This design was run with modified .lib files in place of the original ASAP7 PDK's. Gate delays, capacitances and power were changed (see the excerpt below), so these are not the results of the original ASAP7. The PDK's .lef, .gds and wire RC files are unchanged.

[src/rtl/mult_pkg.sv]
// Shared types and elaboration helpers for the iterative multiplier-accumulator.
package mult_pkg;

  localparam int DEFAULT_WIDTH          = 32;
  localparam int DEFAULT_BITS_PER_CYCLE = 2;

  typedef enum logic [1:0] {
    IDLE,
    RUN,
    FIX,
    DONE
  } state_e;

  // Number of RUN cycles needed to scan the whole multiplier.
  function automatic int steps(input int width, input int bits_per_cycle);
    return width / bits_per_cycle;
  endfunction

  // Width of a counter that can hold 0..n.
  function automatic int step_cnt_width(input int n);
    return $clog2(n + 1);
  endfunction

endpackage

[src/rtl/mult_step.sv]
// One RUN-cycle slice: adds the partial products selected by BITS_PER_CYCLE multiplier bits.
module mult_step
  import mult_pkg::*;
#(
  parameter int WIDTH          = DEFAULT_WIDTH,
  parameter int BITS_PER_CYCLE = DEFAULT_BITS_PER_CYCLE
) (
  input  logic [BITS_PER_CYCLE-1:0] mplier,
  input  logic [2*WIDTH-1:0]        mcand,
  input  logic [2*WIDTH-1:0]        prod,
  output logic [2*WIDTH-1:0]        prod_next
);

  // NOTE: every variable written in always_comb gets a default first, so no path can infer a latch.
  always_comb begin
    prod_next = prod;
    for (int i = 0; i < BITS_PER_CYCLE; i++) begin
      if (mplier[i]) prod_next = prod_next + (mcand << i);
    end
  end

endmodule

[src/rtl/iter_multiplier.sv]
// Iterative multiply-accumulate (MUL/MLA/UMULL/UMLAL/SMULL/SMLAL) with N/Z flags.
// Define MULT_EARLY_TERM_EN to leave RUN as soon as the remaining multiplier is zero.
module iter_multiplier
  import mult_pkg::*;
#(
  parameter int WIDTH          = DEFAULT_WIDTH,
  parameter int BITS_PER_CYCLE = DEFAULT_BITS_PER_CYCLE
) (
  input  logic               clk,
  input  logic               rst,
  input  logic               start,
  input  logic               signed_op,
  input  logic               long_op,
  input  logic [2*WIDTH-1:0] acc_in,
  input  logic [WIDTH-1:0]   in0,
  input  logic [WIDTH-1:0]   in1,
  input  logic               abort,
  output logic               ready,
  output logic               busy,
  output logic               done,
  output logic [2*WIDTH-1:0] result,
  output logic               flag_n,
  output logic               flag_z
);

  localparam int STEPS = steps(WIDTH, BITS_PER_CYCLE);
  localparam int CW    = step_cnt_width(STEPS);
  localparam int DW    = 2 * WIDTH;

  if (WIDTH % BITS_PER_CYCLE != 0) begin : g_bad_cfg
    $error("iter_multiplier: BITS_PER_CYCLE must divide WIDTH");
  end

  state_e          state, state_next;
  logic [WIDTH-1:0] mplier;
  logic [DW-1:0]    mcand;
  logic [DW-1:0]    prod;
  logic [DW-1:0]    acc;
  logic             neg;
  logic             long_q;
  logic [CW-1:0]    step_cnt;

  logic [DW-1:0]    prod_step;
  logic [WIDTH-1:0] mag0, mag1;
  logic             accept;
  logic             run_last;
  logic [DW-1:0]    fix_res;
  logic             fix_n, fix_z;

  mult_step #(
    .WIDTH          (WIDTH),
    .BITS_PER_CYCLE (BITS_PER_CYCLE)
  ) u_step (
    .mplier    (mplier[BITS_PER_CYCLE-1:0]),
    .mcand     (mcand),
    .prod      (prod),
    .prod_next (prod_step)
  );

  // Signed operands are reduced to magnitudes; 2^(W-1) still fits in W unsigned bits.
  always_comb begin
    mag0 = (signed_op && in0[WIDTH-1]) ? -in0 : in0;
    mag1 = (signed_op && in1[WIDTH-1]) ? -in1 : in1;
  end

  always_comb begin
`ifdef MULT_EARLY_TERM_EN
    run_last = (step_cnt == CW'(STEPS - 1)) || ((mplier >> BITS_PER_CYCLE) == '0);
`else
    run_last = (step_cnt == CW'(STEPS - 1));
`endif
  end

  always_comb begin
    state_next = state;
    ready      = (state == IDLE) || (state == DONE);
    busy       = (state == RUN)  || (state == FIX);
    done       = (state == DONE);
    accept     = start && ready && !abort;
    case (state)
      IDLE:    if (accept) state_next = RUN;
      RUN:     if (run_last) state_next = FIX;
      FIX:     state_next = DONE;
      DONE:    state_next = accept ? RUN : IDLE;
      default: state_next = IDLE;
    endcase
    if (abort) state_next = IDLE;
  end

  always_comb begin
    fix_res = (neg ? -prod : prod) + acc;
    if (!long_q) fix_res[DW-1:WIDTH] = '0;
    fix_n = long_q ? fix_res[DW-1] : fix_res[WIDTH-1];
    fix_z = (fix_res == '0);
  end

  // NOTE: sequential state uses non-blocking assignments so every register samples pre-edge values.
  always_ff @(posedge clk) begin
    if (rst) begin
      state    <= IDLE;
      result   <= '0;
      flag_n   <= 1'b0;
      flag_z   <= 1'b1;
      mplier   <= '0;
      mcand    <= '0;
      prod     <= '0;
      acc      <= '0;
      neg      <= 1'b0;
      long_q   <= 1'b0;
      step_cnt <= '0;
    end else begin
      state <= state_next;
      if (accept) begin
        mplier   <= mag0;
        mcand    <= {{WIDTH{1'b0}}, mag1};
        prod     <= '0;
        acc      <= long_op ? acc_in : {{WIDTH{1'b0}}, acc_in[WIDTH-1:0]};
        neg      <= signed_op && (in0[WIDTH-1] ^ in1[WIDTH-1]);
        long_q   <= long_op;
        step_cnt <= '0;
      end else if (state == RUN) begin
        mplier   <= mplier >> BITS_PER_CYCLE;
        mcand    <= mcand << BITS_PER_CYCLE;
        prod     <= prod_step;
        step_cnt <= step_cnt + 1'b1;
      end
      // An abort during FIX must leave the previous result visible.
      if (state == FIX && !abort) begin
        result <= fix_res;
        flag_n <= fix_n;
        flag_z <= fix_z;
      end
    end
  end

endmodule

[config.mk]
export PLATFORM = asap7
export DESIGN_NAME = iter_multiplier
export DESIGN_NICKNAME = d
export VERILOG_FILES = /design/src/rtl/mult_pkg.sv /design/src/rtl/mult_step.sv /design/src/rtl/iter_multiplier.sv
export SDC_FILE = /design/constraint.sdc
export NUM_CORES = 1
export LEC_CHECK = 0
export BUFFER_PORTS_ARGS = -buffer_cell BUFx2_ASAP7_75t_R
export CAP_MARGIN = 10
export CORE_UTILIZATION = 64
export CORNER = TC
export DETAILED_ROUTE_END_ITERATION = 7
export PLACE_DENSITY = 0.85
export RECOVER_POWER = 25
export SLEW_MARGIN = 20
export SYNTH_ARGS = -nofsm -noshare
export SYNTH_HDL_FRONTEND = slang
export SYNTH_SLANG_ARGS = --single-unit
export TC_NLDM_LIB_FILES = /design/modified/asap7sc7p5t_AO_RVT_TT_nldm_211120.lib /design/modified/asap7sc7p5t_INVBUF_RVT_TT_nldm_220122.lib /design/modified/asap7sc7p5t_OA_RVT_TT_nldm_211120.lib /design/modified/asap7sc7p5t_SIMPLE_RVT_TT_nldm_211120.lib /design/modified/asap7sc7p5t_SEQ_RVT_TT_nldm_220123.lib
[constraint.sdc]
# times in ps, capacitances in fF
create_clock -name clk -period 1610 [get_ports clk]
set_input_delay 161 -clock clk [delete_from_list [all_inputs] [get_ports clk]]
set_output_delay 161 -clock clk [all_outputs]
set_load 0.5 [all_outputs]
[asap7_excerpts/config.mk]
# Excerpt of asap7/config.mk
# A value set with ?= is a default, which the design's own settings replace.
export DONT_USE_CELLS          = *x1p*_ASAP7* *xp*_ASAP7*
export DONT_USE_CELLS          += SDF* ICG*
export MIN_ROUTING_LAYER       ?= M2
export MIN_CLK_ROUTING_LAYER   ?= M4
export MAX_ROUTING_LAYER       ?= M7
[asap7_excerpts/tech.lef]
# Excerpt of asap7/lef/asap7_tech_1x_201209.lef
LAYER M2
  TYPE ROUTING ;
  DIRECTION HORIZONTAL ;
  WIDTH 0.018 ;
  PITCH 0.045 0.036 ;
END M2
LAYER M3
  TYPE ROUTING ;
  DIRECTION VERTICAL ;
  PITCH 0.036 ;
  WIDTH 0.018 ;
END M3
LAYER M4
  TYPE ROUTING ;
  DIRECTION HORIZONTAL ;
  PITCH 0.048 ;
  WIDTH 0.024 ;
END M4
LAYER M5
  TYPE ROUTING ;
  DIRECTION VERTICAL ;
  PITCH 0.048 ;
  WIDTH 0.024 ;
END M5
LAYER M6
  TYPE ROUTING ;
  DIRECTION HORIZONTAL ;
  PITCH 0.064 ;
  WIDTH 0.032 ;
END M6
LAYER M7
  TYPE ROUTING ;
  DIRECTION VERTICAL ;
  PITCH 0.064 ;
  WIDTH 0.032 ;
  TYPE ROUTING ;
  DIRECTION VERTICAL ;
END M7
# Excerpt of asap7/lef/asap7sc7p5t_28_R_1x_220121a.lef
SITE asap7sc7p5t
  CLASS CORE ;
  SIZE 0.054 BY 0.270 ;
END asap7sc7p5t
[asap7_excerpts/setRC.tcl]
# Excerpt of asap7/setRC.tcl
# Resistance in kohm and capacitance in fF, per um of wire. Final timing uses extracted values instead.
set_layer_rc -layer M2 -resistance 4.62311E-02 -capacitance 1.84542E-01
set_layer_rc -layer M3 -resistance 3.63251E-02 -capacitance 1.53955E-01
set_layer_rc -layer M4 -resistance 2.03083E-02 -capacitance 1.89434E-01
set_layer_rc -layer M5 -resistance 1.93005E-02 -capacitance 1.71593E-01
set_layer_rc -layer M6 -resistance 1.18619E-02 -capacitance 1.76146E-01
set_layer_rc -layer M7 -resistance 1.25311E-02 -capacitance 1.47030E-01
set_wire_rc -signal -resistance 3.23151E-02 -capacitance 1.73323E-01
set_wire_rc -clock -resistance 5.13971E-02 -capacitance 1.44549E-01
[asap7_excerpts/modified/cells.lib]
/* Modified .lib (not the original ASAP7 values) */
/* An excerpt, not the whole library; the values are the modified ones that the flow read. It holds,
   for a selection of cell families, the type with the most total area after synthesis of run 1. It
   also covers part of the worst setup path after layout of run 1. Delay tables are given for some
   arcs of that path, cut to the rows and columns near its slews and loads. Where several tables fit
   an arc's edges, the slowest sets its delay; tables that set no delay on this path are left out.
   Further tables are examples, with their first few index points only. All files have the units and
   conditions of the first. Everything else is left out. */
/* /design/modified/asap7sc7p5t_AO_RVT_TT_nldm_211120.lib (modified) */
library (asap7sc7p5t_AO_RVT_TT_nldm_211120) {
  delay_model : table_lookup;
  capacitive_load_unit (1,ff);
  leakage_power_unit : "1pW";
  time_unit : "1ps";
  voltage_unit : "1V";
  nom_voltage : 0.7;
  lu_table_template (delay_template_7x7_x1) {
    variable_1 : input_net_transition;
    variable_2 : total_output_net_capacitance;
  }
  cell (AO21x1_ASAP7_75t_R) {
    area : 0.08748;
    leakage_power () {
      value : 131.04;
    }
    pin (Y) {
      direction : output;
      function : "(A1 * A2) + (B)";
      max_capacitance : 46.08;
    }
    pin (A1) {
      direction : input;
      capacitance : 0.795116;
    }
    pin (A2) {
      direction : input;
      capacitance : 0.815129;
    }
    pin (B) {
      direction : input;
      capacitance : 0.816154;
    }
  }
  cell (AOI211x1_ASAP7_75t_R) {
    area : 0.17496;
    pin (Y) {
      direction : output;
      function : "(!A1 * !B * !C) + (!A2 * !B * !C)";
      max_capacitance : 46.08;
      timing () {
        related_pin : "A1";
        timing_sense : negative_unate;
        timing_type : combinational;
        cell_fall (delay_template_7x7_x1) {
          index_1 ("40, 80");
          index_2 ("0.72, 1.44");
          values ( \
            "34.1963, 41.5222", \
            "43.9081, 52.8845" \
          );
        }
      }
    }
    pin (A1) {
      direction : input;
      capacitance : 1.17453;
    }
    pin (A2) {
      direction : input;
      capacitance : 1.29423;
    }
    pin (B) {
      direction : input;
      capacitance : 1.25936;
    }
    pin (C) {
      direction : input;
      capacitance : 1.37879;
    }
  }
}
/* /design/modified/asap7sc7p5t_INVBUF_RVT_TT_nldm_220122.lib (modified) */
library (asap7sc7p5t_INVBUF_RVT_TT_nldm_211120) {
  lu_table_template (delay_template_7x7_x1) {
    variable_1 : input_net_transition;
    variable_2 : total_output_net_capacitance;
  }
  cell (BUFx2_ASAP7_75t_R) {
    area : 0.0729;
    leakage_power () {
      value : 80.4913;
    }
    pin (Y) {
      direction : output;
      function : "A";
      max_capacitance : 92.16;
    }
    pin (A) {
      direction : input;
      capacitance : 0.764019;
    }
  }
  cell (BUFx3_ASAP7_75t_R) {
    area : 0.08748;
    pin (Y) {
      direction : output;
      function : "A";
      max_capacitance : 92.16;
      timing () {
        related_pin : "A";
        timing_sense : positive_unate;
        timing_type : combinational;
        cell_fall (delay_template_7x7_x1) {
          index_1 ("20, 40, 80, 160");
          index_2 ("5.76, 11.52, 23.04");
          values ( \
            "26.8539, 33.0971, 45.2753", \
            "33.0412, 39.4707, 51.5341", \
            "41.6574, 48.3068, 60.4886", \
            "53.5664, 60.4726, 72.8459" \
          );
        }
      }
    }
    pin (A) {
      direction : input;
      capacitance : 0.900314;
    }
  }
  cell (INVx1_ASAP7_75t_R) {
    area : 0.04374;
    leakage_power () {
      value : 51.6704;
    }
    pin (Y) {
      direction : output;
      function : "!A";
      max_capacitance : 46.08;
      timing () {
        related_pin : "A";
        timing_sense : negative_unate;
        timing_type : combinational;
        cell_rise (delay_template_7x7_x1) {
          index_1 ("40, 80, 160, 320");
          index_2 ("5.76, 11.52, 23.04");
          values ( \
            "50.352, 78.7664, 135.825", \
            "68.4427, 98.221, 155.018", \
            "94.2112, 133.686, 194.049", \
            "129.594, 184.949, 264.672" \
          );
        }
      }
    }
    pin (A) {
      direction : input;
      capacitance : 0.855501;
    }
  }
}
/* /design/modified/asap7sc7p5t_OA_RVT_TT_nldm_211120.lib (modified) */
library (asap7sc7p5t_OA_RVT_TT_nldm_211120) {
  lu_table_template (delay_template_7x7_x1) {
    variable_1 : input_net_transition;
    variable_2 : total_output_net_capacitance;
  }
  cell (OA211x2_ASAP7_75t_R) {
    area : 0.11664;
    leakage_power () {
      value : 186.966;
    }
    pin (Y) {
      direction : output;
      function : "(A1 * B * C) + (A2 * B * C)";
      max_capacitance : 92.16;
    }
    pin (A1) {
      direction : input;
      capacitance : 0.697972;
    }
    pin (A2) {
      direction : input;
      capacitance : 0.739178;
    }
    pin (B) {
      direction : input;
      capacitance : 0.563151;
    }
    pin (C) {
      direction : input;
      capacitance : 0.578369;
    }
  }
  cell (OAI21x1_ASAP7_75t_R) {
    area : 0.11664;
    pin (Y) {
      direction : output;
      function : "(!A1 * !A2) + (!B)";
      max_capacitance : 46.08;
      timing () {
        related_pin : "A2";
        timing_sense : negative_unate;
        timing_type : combinational;
        cell_rise (delay_template_7x7_x1) {
          index_1 ("20, 40");
          index_2 ("5.76, 11.52");
          values ( \
            "35.7527, 59.1198", \
            "41.3645, 64.9251" \
          );
        }
      }
    }
    pin (A1) {
      direction : input;
      capacitance : 1.59073;
    }
    pin (A2) {
      direction : input;
      capacitance : 1.36207;
    }
    pin (B) {
      direction : input;
      capacitance : 1.78849;
    }
  }
}
/* /design/modified/asap7sc7p5t_SIMPLE_RVT_TT_nldm_211120.lib (modified) */
library (asap7sc7p5t_SIMPLE_RVT_TT_nldm_211120) {
  lu_table_template (delay_template_7x7_x1) {
    variable_1 : input_net_transition;
    variable_2 : total_output_net_capacitance;
  }
  power_lut_template (power_template_7x7_x1) {
    variable_1 : input_transition_time;
    variable_2 : total_output_net_capacitance;
  }
  cell (AND2x2_ASAP7_75t_R) {
    area : 0.08748;
    leakage_power () {
      value : 166.262;
    }
    pin (Y) {
      direction : output;
      function : "(A * B)";
      max_capacitance : 92.16;
    }
    pin (A) {
      direction : input;
      capacitance : 0.618657;
    }
    pin (B) {
      direction : input;
      capacitance : 0.673692;
    }
  }
  cell (AND4x2_ASAP7_75t_R) {
    area : 0.11664;
    pin (Y) {
      direction : output;
      function : "(A * B * C * D)";
      max_capacitance : 92.16;
      timing () {
        related_pin : "D";
        timing_sense : positive_unate;
        timing_type : combinational;
        cell_rise (delay_template_7x7_x1) {
          index_1 ("20, 40");
          index_2 ("5.76, 11.52");
          values ( \
            "89.3837, 112.307", \
            "94.2135, 117.129" \
          );
        }
      }
    }
    pin (A) {
      direction : input;
      capacitance : 0.760451;
    }
    pin (B) {
      direction : input;
      capacitance : 0.705478;
    }
    pin (C) {
      direction : input;
      capacitance : 0.702314;
    }
    pin (D) {
      direction : input;
      capacitance : 0.724244;
    }
  }
  cell (FAx1_ASAP7_75t_R) {
    area : 0.20412;
    pin (CON) {
      direction : output;
      function : "(!A * !B) + (!A * !CI) + (!B * !CI)";
      max_capacitance : 46.08;
      timing () {
        related_pin : "A";
        timing_sense : negative_unate;
        timing_type : combinational;
        when : "(!B * CI)";
        cell_fall (delay_template_7x7_x1) {
          index_1 ("80, 160, 320");
          index_2 ("0.72, 1.44, 2.88, 5.76");
          values ( \
            "43.7445, 52.3794, 67.6511, 94.8653", \
            "55.9705, 67.2978, 86.1408, 118.524", \
            "70.789, 86.1887, 111.866, 153.625" \
          );
        }
      }
    }
    pin (SN) {
      direction : output;
      function : "(A * B * !CI) + (A * !B * CI) + (!A * B * CI) + (!A * !B * !CI)";
      max_capacitance : 46.08;
    }
    pin (A) {
      direction : input;
      capacitance : 2.11927;
    }
    pin (B) {
      direction : input;
      capacitance : 2.31618;
    }
    pin (CI) {
      direction : input;
      capacitance : 1.73357;
    }
  }
  cell (MAJx2_ASAP7_75t_R) {
    area : 0.13122;
    leakage_power () {
      value : 198.607;
    }
    pin (Y) {
      direction : output;
      function : "(A * B) + (A * C) + (B * C)";
      max_capacitance : 92.16;
    }
    pin (A) {
      direction : input;
      capacitance : 0.693237;
    }
    pin (B) {
      direction : input;
      capacitance : 1.30814;
    }
    pin (C) {
      direction : input;
      capacitance : 1.11245;
    }
  }
  cell (NAND2x1_ASAP7_75t_R) {
    area : 0.08748;
    leakage_power () {
      value : 62.9525;
    }
    pin (Y) {
      direction : output;
      function : "(!A) + (!B)";
      max_capacitance : 46.08;
      internal_power () {
        related_pin : "B";
        rise_power (power_template_7x7_x1) {
          index_1 ("5, 10");
          index_2 ("0.72, 1.44");
          values ( \
            "0.168689, 0.175399", \
            "0.162052, 0.16731" \
          );
        }
      }
    }
    pin (A) {
      direction : input;
      capacitance : 1.14861;
    }
    pin (B) {
      direction : input;
      capacitance : 1.14878;
    }
  }
  cell (NAND3x1_ASAP7_75t_R) {
    area : 0.16038;
    pin (Y) {
      direction : output;
      function : "(!A) + (!B) + (!C)";
      max_capacitance : 46.08;
      timing () {
        related_pin : "B";
        timing_sense : negative_unate;
        timing_type : combinational;
        cell_rise (delay_template_7x7_x1) {
          index_1 ("80, 160, 320");
          index_2 ("1.44, 2.88");
          values ( \
            "59.7163, 73.6712", \
            "82.9371, 101.618", \
            "117.347, 143.411" \
          );
        }
      }
    }
    pin (A) {
      direction : input;
      capacitance : 1.50055;
    }
    pin (B) {
      direction : input;
      capacitance : 1.46198;
    }
    pin (C) {
      direction : input;
      capacitance : 1.40128;
    }
  }
  cell (NOR2x1_ASAP7_75t_R) {
    area : 0.08748;
    leakage_power () {
      value : 79.6009;
    }
    pin (Y) {
      direction : output;
      function : "(!A * !B)";
      max_capacitance : 46.08;
      timing () {
        related_pin : "A";
        timing_sense : negative_unate;
        timing_type : combinational;
        cell_rise (delay_template_7x7_x1) {
          index_1 ("5, 10");
          index_2 ("0.72, 1.44");
          values ( \
            "12.5348, 16.324", \
            "14.5655, 18.3847" \
          );
        }
      }
    }
    pin (A) {
      direction : input;
      capacitance : 1.3218;
    }
    pin (B) {
      direction : input;
      capacitance : 1.34268;
    }
  }
  cell (OR3x1_ASAP7_75t_R) {
    area : 0.08748;
    leakage_power () {
      value : 92.8593;
    }
    pin (Y) {
      direction : output;
      function : "(A) + (B) + (C)";
      max_capacitance : 46.08;
      timing () {
        related_pin : "C";
        timing_sense : positive_unate;
        timing_type : combinational;
        cell_fall (delay_template_7x7_x1) {
          index_1 ("20, 40, 80");
          index_2 ("0.72, 1.44, 2.88");
          values ( \
            "45.8089, 51.0888, 59.7995", \
            "51.2301, 56.5621, 65.333", \
            "58.9926, 64.5511, 73.6266" \
          );
        }
      }
    }
    pin (A) {
      direction : input;
      capacitance : 0.881348;
    }
    pin (B) {
      direction : input;
      capacitance : 0.824062;
    }
    pin (C) {
      direction : input;
      capacitance : 0.824489;
    }
  }
  cell (XNOR2x2_ASAP7_75t_R) {
    area : 0.16038;
    leakage_power () {
      value : 217.614;
    }
    pin (Y) {
      direction : output;
      function : "(A * B) + (!A * !B)";
      max_capacitance : 92.16;
      timing () {
        related_pin : "B";
        timing_sense : negative_unate;
        timing_type : combinational;
        when : "!A";
        cell_fall (delay_template_7x7_x1) {
          index_1 ("20, 40");
          index_2 ("1.44, 2.88");
          values ( \
            "55.063, 60.3115", \
            "60.713, 65.9546" \
          );
        }
      }
      internal_power () {
        related_pin : "B";
        when : "!A";
        rise_power (power_template_7x7_x1) {
          index_1 ("5, 10, 20");
          index_2 ("1.44, 2.88, 5.76");
          values ( \
            "0.416237, 0.4229, 0.429446", \
            "0.412872, 0.419258, 0.425565", \
            "0.407917, 0.414303, 0.420968" \
          );
        }
      }
    }
    pin (A) {
      direction : input;
      capacitance : 1.35199;
    }
    pin (B) {
      direction : input;
      capacitance : 1.30708;
    }
  }
}
/* /design/modified/asap7sc7p5t_SEQ_RVT_TT_nldm_220123.lib (modified) */
library (asap7sc7p5t_SEQ_RVT_TT_nldm_220123) {
  lu_table_template (delay_template_7x7) {
    variable_1 : input_net_transition;
    variable_2 : total_output_net_capacitance;
  }
  power_lut_template (passive_power_template_7x1) {
    variable_1 : input_transition_time;
  }
  cell (DFFHQNx1_ASAP7_75t_R) {
    area : 0.2916;
    leakage_power () {
      value : 144.734;
    }
    pin (QN) {
      direction : output;
      function : "IQN";
      max_capacitance : 46.08;
      timing () {
        related_pin : "CLK";
        timing_sense : non_unate;
        timing_type : rising_edge;
        cell_fall (delay_template_7x7) {
          index_1 ("10, 20, 40");
          index_2 ("1.44, 2.88, 5.76");
          values ( \
            "93.2124, 108.016, 130.135", \
            "99.0381, 113.839, 135.964", \
            "109.059, 123.856, 145.985" \
          );
        }
      }
    }
    pin (CLK) {
      direction : input;
      capacitance : 0.583925;
      internal_power () {
        when : "(!D * !QN)";
        fall_power (passive_power_template_7x1) {
          index_1 ("5, 10");
          values ( \
            "0.430378, 0.427804" \
          );
        }
      }
    }
    pin (D) {
      direction : input;
      capacitance : 0.687351;
    }
    ff (IQN,IQNN) {
      clocked_on : "CLK";
      next_state : "!D";
    }
  }
}
# results with the modified .lib
Cells and area after synthesis of run 1, for the excerpt's cell types.
Instances and area: DFFHQNx1 (count 299, total area 87.188 um2); XNOR2x2 (count 337, total area 54.048 um2); NAND2x1 (count 423, total area 37.004 um2); OA211x2 (count 276, total area 32.193 um2); AND2x2 (count 330, total area 28.868 um2); AO21x1 (count 319, total area 27.906 um2); BUFx2 (count 312, total area 22.745 um2); OR3x1 (count 249, total area 21.783 um2); OAI21x1 (count 141, total area 16.446 um2); MAJx2 (count 123, total area 16.140 um2); INVx1 (count 325, total area 14.216 um2); AOI211x1 (count 71, total area 12.422 um2); NOR2x1 (count 125, total area 10.935 um2); NAND3x1 (count 47, total area 7.538 um2); AND4x2 (count 7, total area 0.816 um2); BUFx3 (count 7, total area 0.612 um2); FAx1 (count 3, total area 0.612 um2); types not in the excerpt (40) (count 1448, total area 173.065 um2); total (count 4842, total area 564.538 um2).

Slew, load and delay along the final worst setup path of run 1. Loads are pin plus wire capacitance. Wire resistance can move a delay away from a plain table lookup.

Path kind: register to register. Launch clock arrival: 94.1 ps.

Arc by arc: DFFHQNx1 (timing arc CLK to QN, edge in and out rise to fall, wire delay to the input 0.0 ps, input slew 18.8 ps, fanout 6, load 4.91 fF, cell delay 128.5 ps, arrival at the output 222.6 ps); INVx1 (timing arc A to Y, edge in and out fall to rise, wire delay to the input 0.1 ps, input slew 89.2 ps, fanout 4, load 6.16 fF, cell delay 73.4 ps, arrival at the output 296.2 ps); FAx1 (timing arc A to CON, edge in and out rise to fall, wire delay to the input 0.1 ps, input slew 91.0 ps, fanout 2, load 2.73 fF, cell delay 68.4 ps, arrival at the output 364.7 ps); MAJx2 (timing arc C to Y, edge in and out fall to fall, wire delay to the input 0.3 ps, input slew 85.9 ps, fanout 3, load 3.44 fF, cell delay 76.5 ps, arrival at the output 441.5 ps); OAI21x1 (timing arc A2 to Y, edge in and out fall to rise, wire delay to the input 0.2 ps, input slew 34.6 ps, fanout 6, load 8.29 fF, cell delay 49.9 ps, arrival at the output 491.5 ps); AO32x2 (timing arc B2 to Y, edge in and out rise to rise, wire delay to the input 0.5 ps, input slew 86.0 ps, fanout 5, load 5.96 fF, cell delay 87.2 ps, arrival at the output 579.3 ps); AOI211x1 (timing arc A1 to Y, edge in and out rise to fall, wire delay to the input 1.6 ps, input slew 57.4 ps, fanout 1, load 1.01 fF, cell delay 41.6 ps, arrival at the output 622.5 ps); BUFx3 (timing arc A to Y, edge in and out fall to fall, wire delay to the input 0.1 ps, input slew 46.9 ps, fanout 8, load 8.23 fF, cell delay 36.5 ps, arrival at the output 659.0 ps); OR4x1 (timing arc C to Y, edge in and out fall to fall, wire delay to the input 2.1 ps, input slew 25.3 ps, fanout 8, load 10.83 fF, cell delay 114.3 ps, arrival at the output 775.5 ps); NAND3x1 (timing arc B to Y, edge in and out fall to rise, wire delay to the input 2.7 ps, input slew 128.5 ps, fanout 3, load 2.70 fF, cell delay 88.4 ps, arrival at the output 866.7 ps); AO21x1 (timing arc A2 to Y, edge in and out rise to rise, wire delay to the input 0.2 ps, input slew 114.9 ps, fanout 1, load 0.86 fF, cell delay 54.0 ps, arrival at the output 920.9 ps); AND4x2 (timing arc D to Y, edge in and out rise to rise, wire delay to the input 0.1 ps, input slew 22.4 ps, fanout 6, load 7.05 fF, cell delay 94.6 ps, arrival at the output 1015.6 ps); AND5x1 (timing arc E to Y, edge in and out rise to rise, wire delay to the input 1.2 ps, input slew 74.5 ps, fanout 3, load 2.74 fF, cell delay 100.1 ps, arrival at the output 1116.9 ps); AND3x1 (timing arc A to Y, edge in and out rise to rise, wire delay to the input 0.2 ps, input slew 61.0 ps, fanout 1, load 1.56 fF, cell delay 68.2 ps, arrival at the output 1185.3 ps); AO211x2 (timing arc A2 to Y, edge in and out rise to rise, wire delay to the input 0.2 ps, input slew 36.9 ps, fanout 4, load 5.73 fF, cell delay 69.0 ps, arrival at the output 1254.4 ps); AND5x1 (timing arc D to Y, edge in and out rise to rise, wire delay to the input 0.8 ps, input slew 50.3 ps, fanout 1, load 1.13 fF, cell delay 85.3 ps, arrival at the output 1340.5 ps); OR3x1 (timing arc B to Y, edge in and out rise to rise, wire delay to the input 0.1 ps, input slew 35.9 ps, fanout 2, load 2.50 fF, cell delay 43.0 ps, arrival at the output 1383.7 ps); AO21x1 (timing arc A1 to Y, edge in and out rise to rise, wire delay to the input 0.2 ps, input slew 38.2 ps, fanout 1, load 1.40 fF, cell delay 40.6 ps, arrival at the output 1424.5 ps); XNOR2x2 (timing arc B to Y, edge in and out rise to fall, wire delay to the input 0.1 ps, input slew 27.2 ps, fanout 2, load 2.35 fF, cell delay 60.3 ps, arrival at the output 1485.0 ps); OR3x1 (timing arc C to Y, edge in and out fall to fall, wire delay to the input 0.1 ps, input slew 25.4 ps, fanout 1, load 0.92 fF, cell delay 48.7 ps, arrival at the output 1533.9 ps); AO21x1 (timing arc A2 to Y, edge in and out fall to fall, wire delay to the input 0.1 ps, input slew 23.4 ps, fanout 1, load 0.67 fF, cell delay 37.4 ps, arrival at the output 1571.3 ps); OA211x2 (timing arc C to Y, edge in and out fall to fall, wire delay to the input 0.1 ps, input slew 20.3 ps, fanout 1, load 0.76 fF, cell delay 42.3 ps, arrival at the output 1613.6 ps).

Arrival time: 1613.7 ps. Data required time: 1692.4 ps. Slack: 78.7 ps.

# results with the modified .lib
==> metrics.md, run 1 <==
| Metric | Value |
|---|---|
| Final TNS setup | `0 ps` |
| Number of max-cap violations | `0` |
| Core area | `872.5 µm²` |
| Skew final | `12.56 ps` |
| WL/cell | `2.889 µm` |
| Synthesized flop and latch total | `299` |
| Grt total ovfl | `0` |
| Syn avg cell area | `0.1166 µm²` |
| Core Util, Final | `66.94%` |
| Post-Synthesis Cells | `4842` |
| # hold bufs at CTS | `0` |
| RSZ-0062 raised after global routing | `false` |
| Min Tclk post-route | `1531 ps` |
| Total Nets Final | `about 5.0k` |
| Async SR Flop Fraction | `0%` |
| Worst EP arrival | `1614 ps` |
| Top cells by count, synth | `423 x NAND2x1, 337 x XNOR2x2, 330 x AND2x2, 325 x INVx1, 319 x AO21x1` |
| CP endpoint kind | `flip-flop` |
| I/O Buffers | `202` |
| Leak | `549.4 nW` |
| Worst-skew pair later-pin latency | `99 ps` |
| Antenna cells | `0` |
| Clk sink count | `299` |
| Final setup fails | `0` |
| Maximum clock path buffer count | `3` |
| Critical Path Source Type | `flip-flop` |
| Synth top area share | `15.44%` |
| Die Wd | `31.70 µm` |
| Vias per inst | `9.160` |
| Drt first pass iters | `5` |
| CTS H-tree lvls | `1` |
| Most numerous cell in the Yosys netlist | `NAND2x1` |
| First-pass GRT wire length | `~22000 µm` |
| Hold Path Class | `input port to flip-flop` |
| Postcts setup bufs | `0` |
| Crit share post-route | `between 90% and 100%` |
| Global-route usage over all layers | `17.06%` |
| Final GP Congestion | `0.6878` |
| Worst-path clk slew | `22 ps` |
| Vias in the first global route | `41.51k` |
| Final ANT Viol Nets | `0` |
| Max Clock Freq | `653.0 MHz` |
| CP Class | `flip-flop to flip-flop` |
| Synth area leaders | `DFFHQNx1 15%, XNOR2x2 9.6%, NAND2x1 6.6%, OA211x2 5.7%, AND2x2 5.1%` |
| Final HPWL DP | `11660 µm` |
| Net Count, Synth | `roughly 5k` |
| Vias | `47.26k` |
| Max VDD drop | `0.9788 mV` |
| Fillers | `4610` |
| Max layer used | `M7` |
| Ports | `between 200 and 250` |
| Seq/Total Area, Yosys | `15.44%` |
| M3 WL post-DR | `7633 µm` |
| Cts repair resizes | `0` |
| Area Growth Syn to Fin | `3.456%` |
| CTS tree | `done` |
| Num rows | `109` |
| Routed WL | `14910 µm` |
| Leading area contributor after synthesis | `DFFHQNx1` |
| 1st-iter DRT viols | `1316` |
| Pins Over Slew Limit | `0` |
| Largest net degree at the start of global routing | `113` |
| Slew margin rel. | `2.834%` |
| Die Area | `roughly 1000 µm²` |
| Tightest Pin Transition | `310.9 ps` |
| YS warnings | `1` |
| Die Y | `31.70 µm` |
| Power per Cell Area | `1157 nW/µm²` |
| # DRC | `0` |
| Root buffer cell | `BUFx8` |
| M4 WL | `approximately 2200 µm` |
| Initial core utilization | `64.70%` |
| Worst-path fanout max | `8` |
| Status | `finished clean` |
| CP required | `1692 ps` |
| Post-Syn Area | `approximately 560 µm²` |
| Most common flop cell mapped by yosys | `DFFHQNx1` |
| Share of cells above drive strength 1 | `a little over two fifths` |
| Final Hold Violating Endpoints | `0` |
| Count of cell types in the netlist | `57` |
| Wl on M2 | `~4400 µm` |
| CTS buffer count | `17` |
## sequential cells by signal (all words and copies together), names as in the netlist
| signal | count |
|---|---|
| result | 64 |
| flag_z | 1 |
| state | 2 |
| step_cnt | 5 |
| prod | 64 |
| neg | 1 |
| mcand | 64 |
| long_q | 1 |
| flag_n | 1 |
| mplier | 32 |
| acc | 64 |
## layout make-up
type	instances	area, µm²	area share, %
clock buffers	23	6.546	1.121
clock inverters	6	0.8748	0.1498
repair buffers	342	28.27	4.840
inverters	325	14.36	2.459
multi-input cells	3891	438.6	75.10
well taps	273	7.961	1.363
flip-flops and latches	299	87.42	14.97
## worst max-delay path, cell delays in order, from the launching register on
cell	delay, ps
DFFHQNx1	129
INVx1	73
FAx1	68
MAJx2	76
OAI21x1	50
AO32x2	87
AOI211x1	42
BUFx3	36
OR4x1	114
NAND3x1	88
AO21x1	54
AND4x2	95
AND5x1	100
AND3x1	68
AO211x2	69
AND5x1	85
OR3x1	43
AO21x1	41
XNOR2x2	60
OR3x1	49
AO21x1	37
OA211x2	42
## where the power goes
| group | total, mW | switching [mW] | internal (mW) |
|---|---|---|---|
| combinational | 0.289 | 0.180 | 0.109 |
| sequential | 0.187 | 0.0130 | 0.174 |
| clock | 0.200 | 0.104 | 0.0955 |
| total | 0.676 | 0.297 | 0.378 |
## kinds of logic after synthesis
group	after synthesis	share of synthesized area (%)
DFF	299	15.44
buffers and inverters	652	6.862
adders and majority gates	126	2.967
and+or+nand+nor	1915	31.93
xor gates and xnor gates	479	13.62
AOI/OAI and AO/OA	1371	29.17
## through the flow
stage | instance area, µm² | setup WS [ps] | hold WS (ps) | total power [mW] | cells
3_5_place_dp | 575.5 | 110.3 | 116.5 | 0.4774 | 5126
2_1_floorplan | 564.5 | 212.5 | 112.8 | 0.4420 | 4842
3_3_place_gp | 575.5 | 128.0 | 116.4 | 0.4750 | 5126
5_1_grt | 584.0 | 62.16 | 78.73 | 0.6900 | 5159
6_report | 584.0 | 78.70 | 82.43 | 0.6758 | 5159
4_1_cts | 582.9 | 95.25 | 77.43 | 0.6709 | 5155
## per-layer routing
metal,up-vias,track usage (%)
M1,17457,-
M4,472,4.535
M6,2,0
M3,3936,37.37
M2,25375,35.69
M7,-,0
M5,14,4.698
## final timing paths
check | end | slack (ps) | depth (start not counted) | startpoint
worst min register to register | result[51] | 117 | 2 | result[51]
worst min-delay path | state[1] | 82 | 2 | abort
worst max-delay path | prod[60] | 79 | 21 | mcand[1]
worst max register to register | prod[60] | 79 | 21 | mcand[1]
## cell usage in the layout, fill, tap and decap left out, types with 56 or more instances in the layout
| cell | instances |
|---|---|
| NOR2x1 | 125 |
| XNOR2x2 | 337 |
| AND2x2 | 330 |
| NAND2x1 | 423 |
| MAJx2 | 123 |
| AO21x1 | 319 |
| DFFHQNx1 | 288 |
| INVx1 | 320 |
| OR2x2 | 175 |
| OA211x2 | 276 |
| AND5x1 | 56 |
| OR3x1 | 249 |
| BUFx2 | 210 |
| XOR2x2 | 138 |
| AND3x1 | 194 |
| OR4x1 | 108 |
| OA21x2 | 200 |
| AOI211x1 | 71 |
| AOI21x1 | 96 |
| OAI21x1 | 141 |
| BUFx3 | 124 |
| AND4x1 | 139 |
Power figures use the tool's default switching activity.
==> run 2: changes to the inputs <==
--- a/config.mk
+++ b/config.mk
@@ -5,6 +5,7 @@
 export SDC_FILE = /design/constraint.sdc
 export NUM_CORES = 1
 export LEC_CHECK = 0
+export ABC_AREA = 1
 export BUFFER_PORTS_ARGS = -buffer_cell BUFx2_ASAP7_75t_R
 export CAP_MARGIN = 10
 export CORE_UTILIZATION = 64
==> constraint.sdc (replaced) <==
# times in ps, capacitances in fF
create_clock -name clk -period 1480 [get_ports clk]
set_input_delay 148 -clock clk [delete_from_list [all_inputs] [get_ports clk]]
set_output_delay 148 -clock clk [all_outputs]
set_load 0.5 [all_outputs]
# results with the modified .lib
==> metrics.md, run 2 <==
| Metric | Value |
|---|---|
| Die Area | `986.8 µm²` |
| Most common flop cell mapped by yosys | `DFFHQNx1` |
| Die Wd | `31.41 µm` |
| Final Power | `0.6166 mW` |
| # hold bufs at CTS | `0` |
| 1st-iter DRT viols | `~730` |
| RSZ-0062 raised after global routing | `false` |
| Slew margin rel. | `-92.10%` |
| # DRC | `0` |
| Async SR Flop Fraction | `0%` |
| Final ANT Viol Nets | `0` |
| Net Count, Synth | `5401` |
| Final GP Congestion | `0.6352` |
| Leak | `565.5 nW` |
| Critical Path Source Type | `flip-flop` |
| CP required | `1541 ps` |
| Fillers | `4625` |
| Max Clock Freq | `734.4 MHz` |
| Power per Cell Area | `between 1000 and 1500 nW/µm²` |
| Syn avg cell area | `~0.11 µm²` |
| Max layer used | `M6` |
| Placed cells | `5550` |
| Ports | `203` |
| Post-Syn Area | `between 500 and 600 µm²` |
| Hold Path Class | `input port to flip-flop` |
| CTS tree | `done` |
| Die Y | `31.41 µm` |
| Final Hold Violating Endpoints | `0` |
| Count of cell types in the netlist | `41` |
| Antenna cells | `0` |
| Final HPWL DP | `around 11000 µm` |
| Reg2Reg Depth | `21` |
| Largest stage delay on the critical path | `158 ps` |
| Post-Synthesis Cells | `5264` |
| FF-to-FF Start | `prod[0]` |
| CTS buffer count | `16` |
| CP endpoint kind | `flip-flop` |
| CP Class | `flip-flop to flip-flop` |
| CTS H-tree lvls | `1` |
| Grt total ovfl | `0` |
| CP max stage cell | `DFFHQNx1` |
| I/O Buffers | `202` |
| Postcts setup bufs | `0` |
| Pins Over Slew Limit | `211` |
| Core area | `856.6 µm²` |
| Total Nets Final | `5439` |
| Share of cells above drive strength 1 | `33.12%` |
| Final TNS setup | `0 ps` |
| Area Growth Syn to Fin | `3.257%` |
| Largest net degree at the start of global routing | `about 110` |
| Vias | `~43k` |
| Design Area, Final | `571.7 µm²` |
| Worst-skew pair later-pin latency | `100 ps` |
| Worst hold start | `acc_in[2]` |
| Vias per inst | `7.784` |
| R2R Setup Slk | `118 ps` |
| Synthesized flop and latch total | `~300` |
| Most numerous cell in the Yosys netlist | `OA21x2` |
| Synth top area share | `between 10% and 20%` |
| Placed Area | `563.8 µm²` |
| Clk sink count | `299` |
| Status | `complete, but fails checks` |
| WHS Endpoint | `acc[2]` |
| Wl on M2 | `between 4000 and 5000 µm` |
| Crit share post-route | `92.00%` |
| Synth area leaders | `DFFHQNx1 16%, OA21x2 15%, NOR2x1 13%, OAI21x1 9.3%, NAND2x1 8.7%` |
| Most frequent cells in the layout | `832 x OA21x2, 816 x NOR2x1, 802 x INVx1` |
| Area occupied by registers | `between 80 and 90 µm²` |
| Worst-path clk slew | `23 ps` |
| Max VDD drop | `0.8480 mV` |
| FF-to-FF End | `result[63]` |
| Buf/Inv on CP | `1` |
| First-pass GRT wire length | `19870 µm` |
| Multi-input combinational cell area | `approximately 410 µm²` |
| Seq/Total Area, Yosys | `15.75%` |
| Initial core utilization | `64.64%` |
| M3 WL post-DR | `6518 µm` |
| Top cells by count, synth | `832 x OA21x2, 816 x NOR2x1, 811 x INVx1, 553 x NAND2x1, 443 x OAI21x1` |
| YS warnings | `1` |
| Maximum clock path buffer count | `3` |
| Skew final | `14.42 ps` |
| Worst EP arrival | `1422 ps` |
| Commonest non-fill, non-tap cell in the layout | `OA21x2` |
| Leading area contributor after synthesis | `DFFHQNx1` |
| Root buffer cell | `BUFx8` |
| Vias in the first global route | `38.70k` |
| Global-route usage over all layers | `~15%` |
| CP top delay family | `simple AND/OR/NAND/NOR gates` |
| WL/cell | `2.346 µm` |
| Worst Hold Depth | `2` |
| CP dominant cell by count | `NOR2x2` |
| Routed WL | `13100 µm` |
| Failing checks | `max-capacitance violations, max-slew violations` |
| Tightest Pin Transition | `614.7 ps` |
| Drt first pass iters | `4` |
| Min Tclk post-route | `1362 ps` |
| Crit path cell chain | `NAND2x1 > NOR2x2 > NAND2x2 > NOR2x2 > AOI21x1 > INVx2 > OAI21x1 > NOR2x2 > XOR2x2 > NAND2x2 > NAND2x2 > NOR2x2 > NAND2x1 > NOR2x1 > NAND2x1 > NOR3x1 > OAI21x1 > NAND2x1 > OR3x1 > OA21x2 > NOR2x2` |
| Final setup fails | `0` |
| Cts repair resizes | `0` |
| Num rows | `108` |
| Post-Layout Cell Count | `around 5.6k` |
| M4 WL | `1570 µm` |
| Number of max-cap violations | `2` |
| Worst-path fanout max | `8` |
## run 2: per-layer routing
metal,global-route usage (%),vias up
M1,-,17027
M2,36.57,23279
M3,32.91,2876
M4,2.326,268
M5,2.786,2
M6,0,0
M7,0,-
## run 2: where the power goes
part	switching, mW	internal [mW]
clock	0.108	0.100
sequential	0.0132	0.186
combinational	0.138	0.0710
## run 2: stage by stage
step                      hold WS, ps  util (%)  worst slack, ps
final                           59.31     66.74            118.3
after global routing            52.65     66.74            75.56
after CTS                       54.50     66.63            183.5
after detailed placement        111.2     65.82            198.7
after global placement          111.4     65.82            213.6
after floorplan                 108.0         -            357.1
## run 2: cells by family (layout without fill, tap and decap cells)
family,count (synthesis),in the layout,share of synthesized area [%]
XOR/XNOR,366,366,10.60
AO/OA/AOI/OAI,1784,1784,34.72
AND/OR/NAND/NOR,1755,1755,29.01
buffers and inverters,1044,1091,9.509
adder cells (fa/ha/maj),16,16,0.4187
flip-flops,299,299,15.75
## run 2: final cells by class
cell class,instances,area share (%)
Inverter,819,6.332
Clock buffer,23,1.122
Sequential cell,299,15.27
Timing Repair Buffer,245,3.417
Multi-Input combinational cell,3921,72.38
Tap cell,271,1.382
Clock inverter,4,0.1046
## run 2: worst reg2reg max path, stage delays in order, from the launching register on
cell and delay, ps:
DFFHQNx1 158, NAND2x1 141, NOR2x2 83, NAND2x2 105
NOR2x2 54, AOI21x1 64, INVx2 38, OAI21x1 35
NOR2x2 42, XOR2x2 71, NAND2x2 30, NAND2x2 69
NOR2x2 39, NAND2x1 56, NOR2x1 50, NAND2x1 63
NOR3x1 50, OAI21x1 27, NAND2x1 31, OR3x1 72
OA21x2 33, NOR2x2 15
## run 2: worst max-delay path by stage
stage | from | to | cells past startpoint
final | prod[0] | result[63] | 21
after global routing | prod[0] | result[63] | 21
after CTS | prod[0] | result[63] | 21
after detailed placement | prod[0] | result[63] | 21
after global placement | prod[0] | result[63] | 21
after floorplan | prod[1] | result[63] | 21
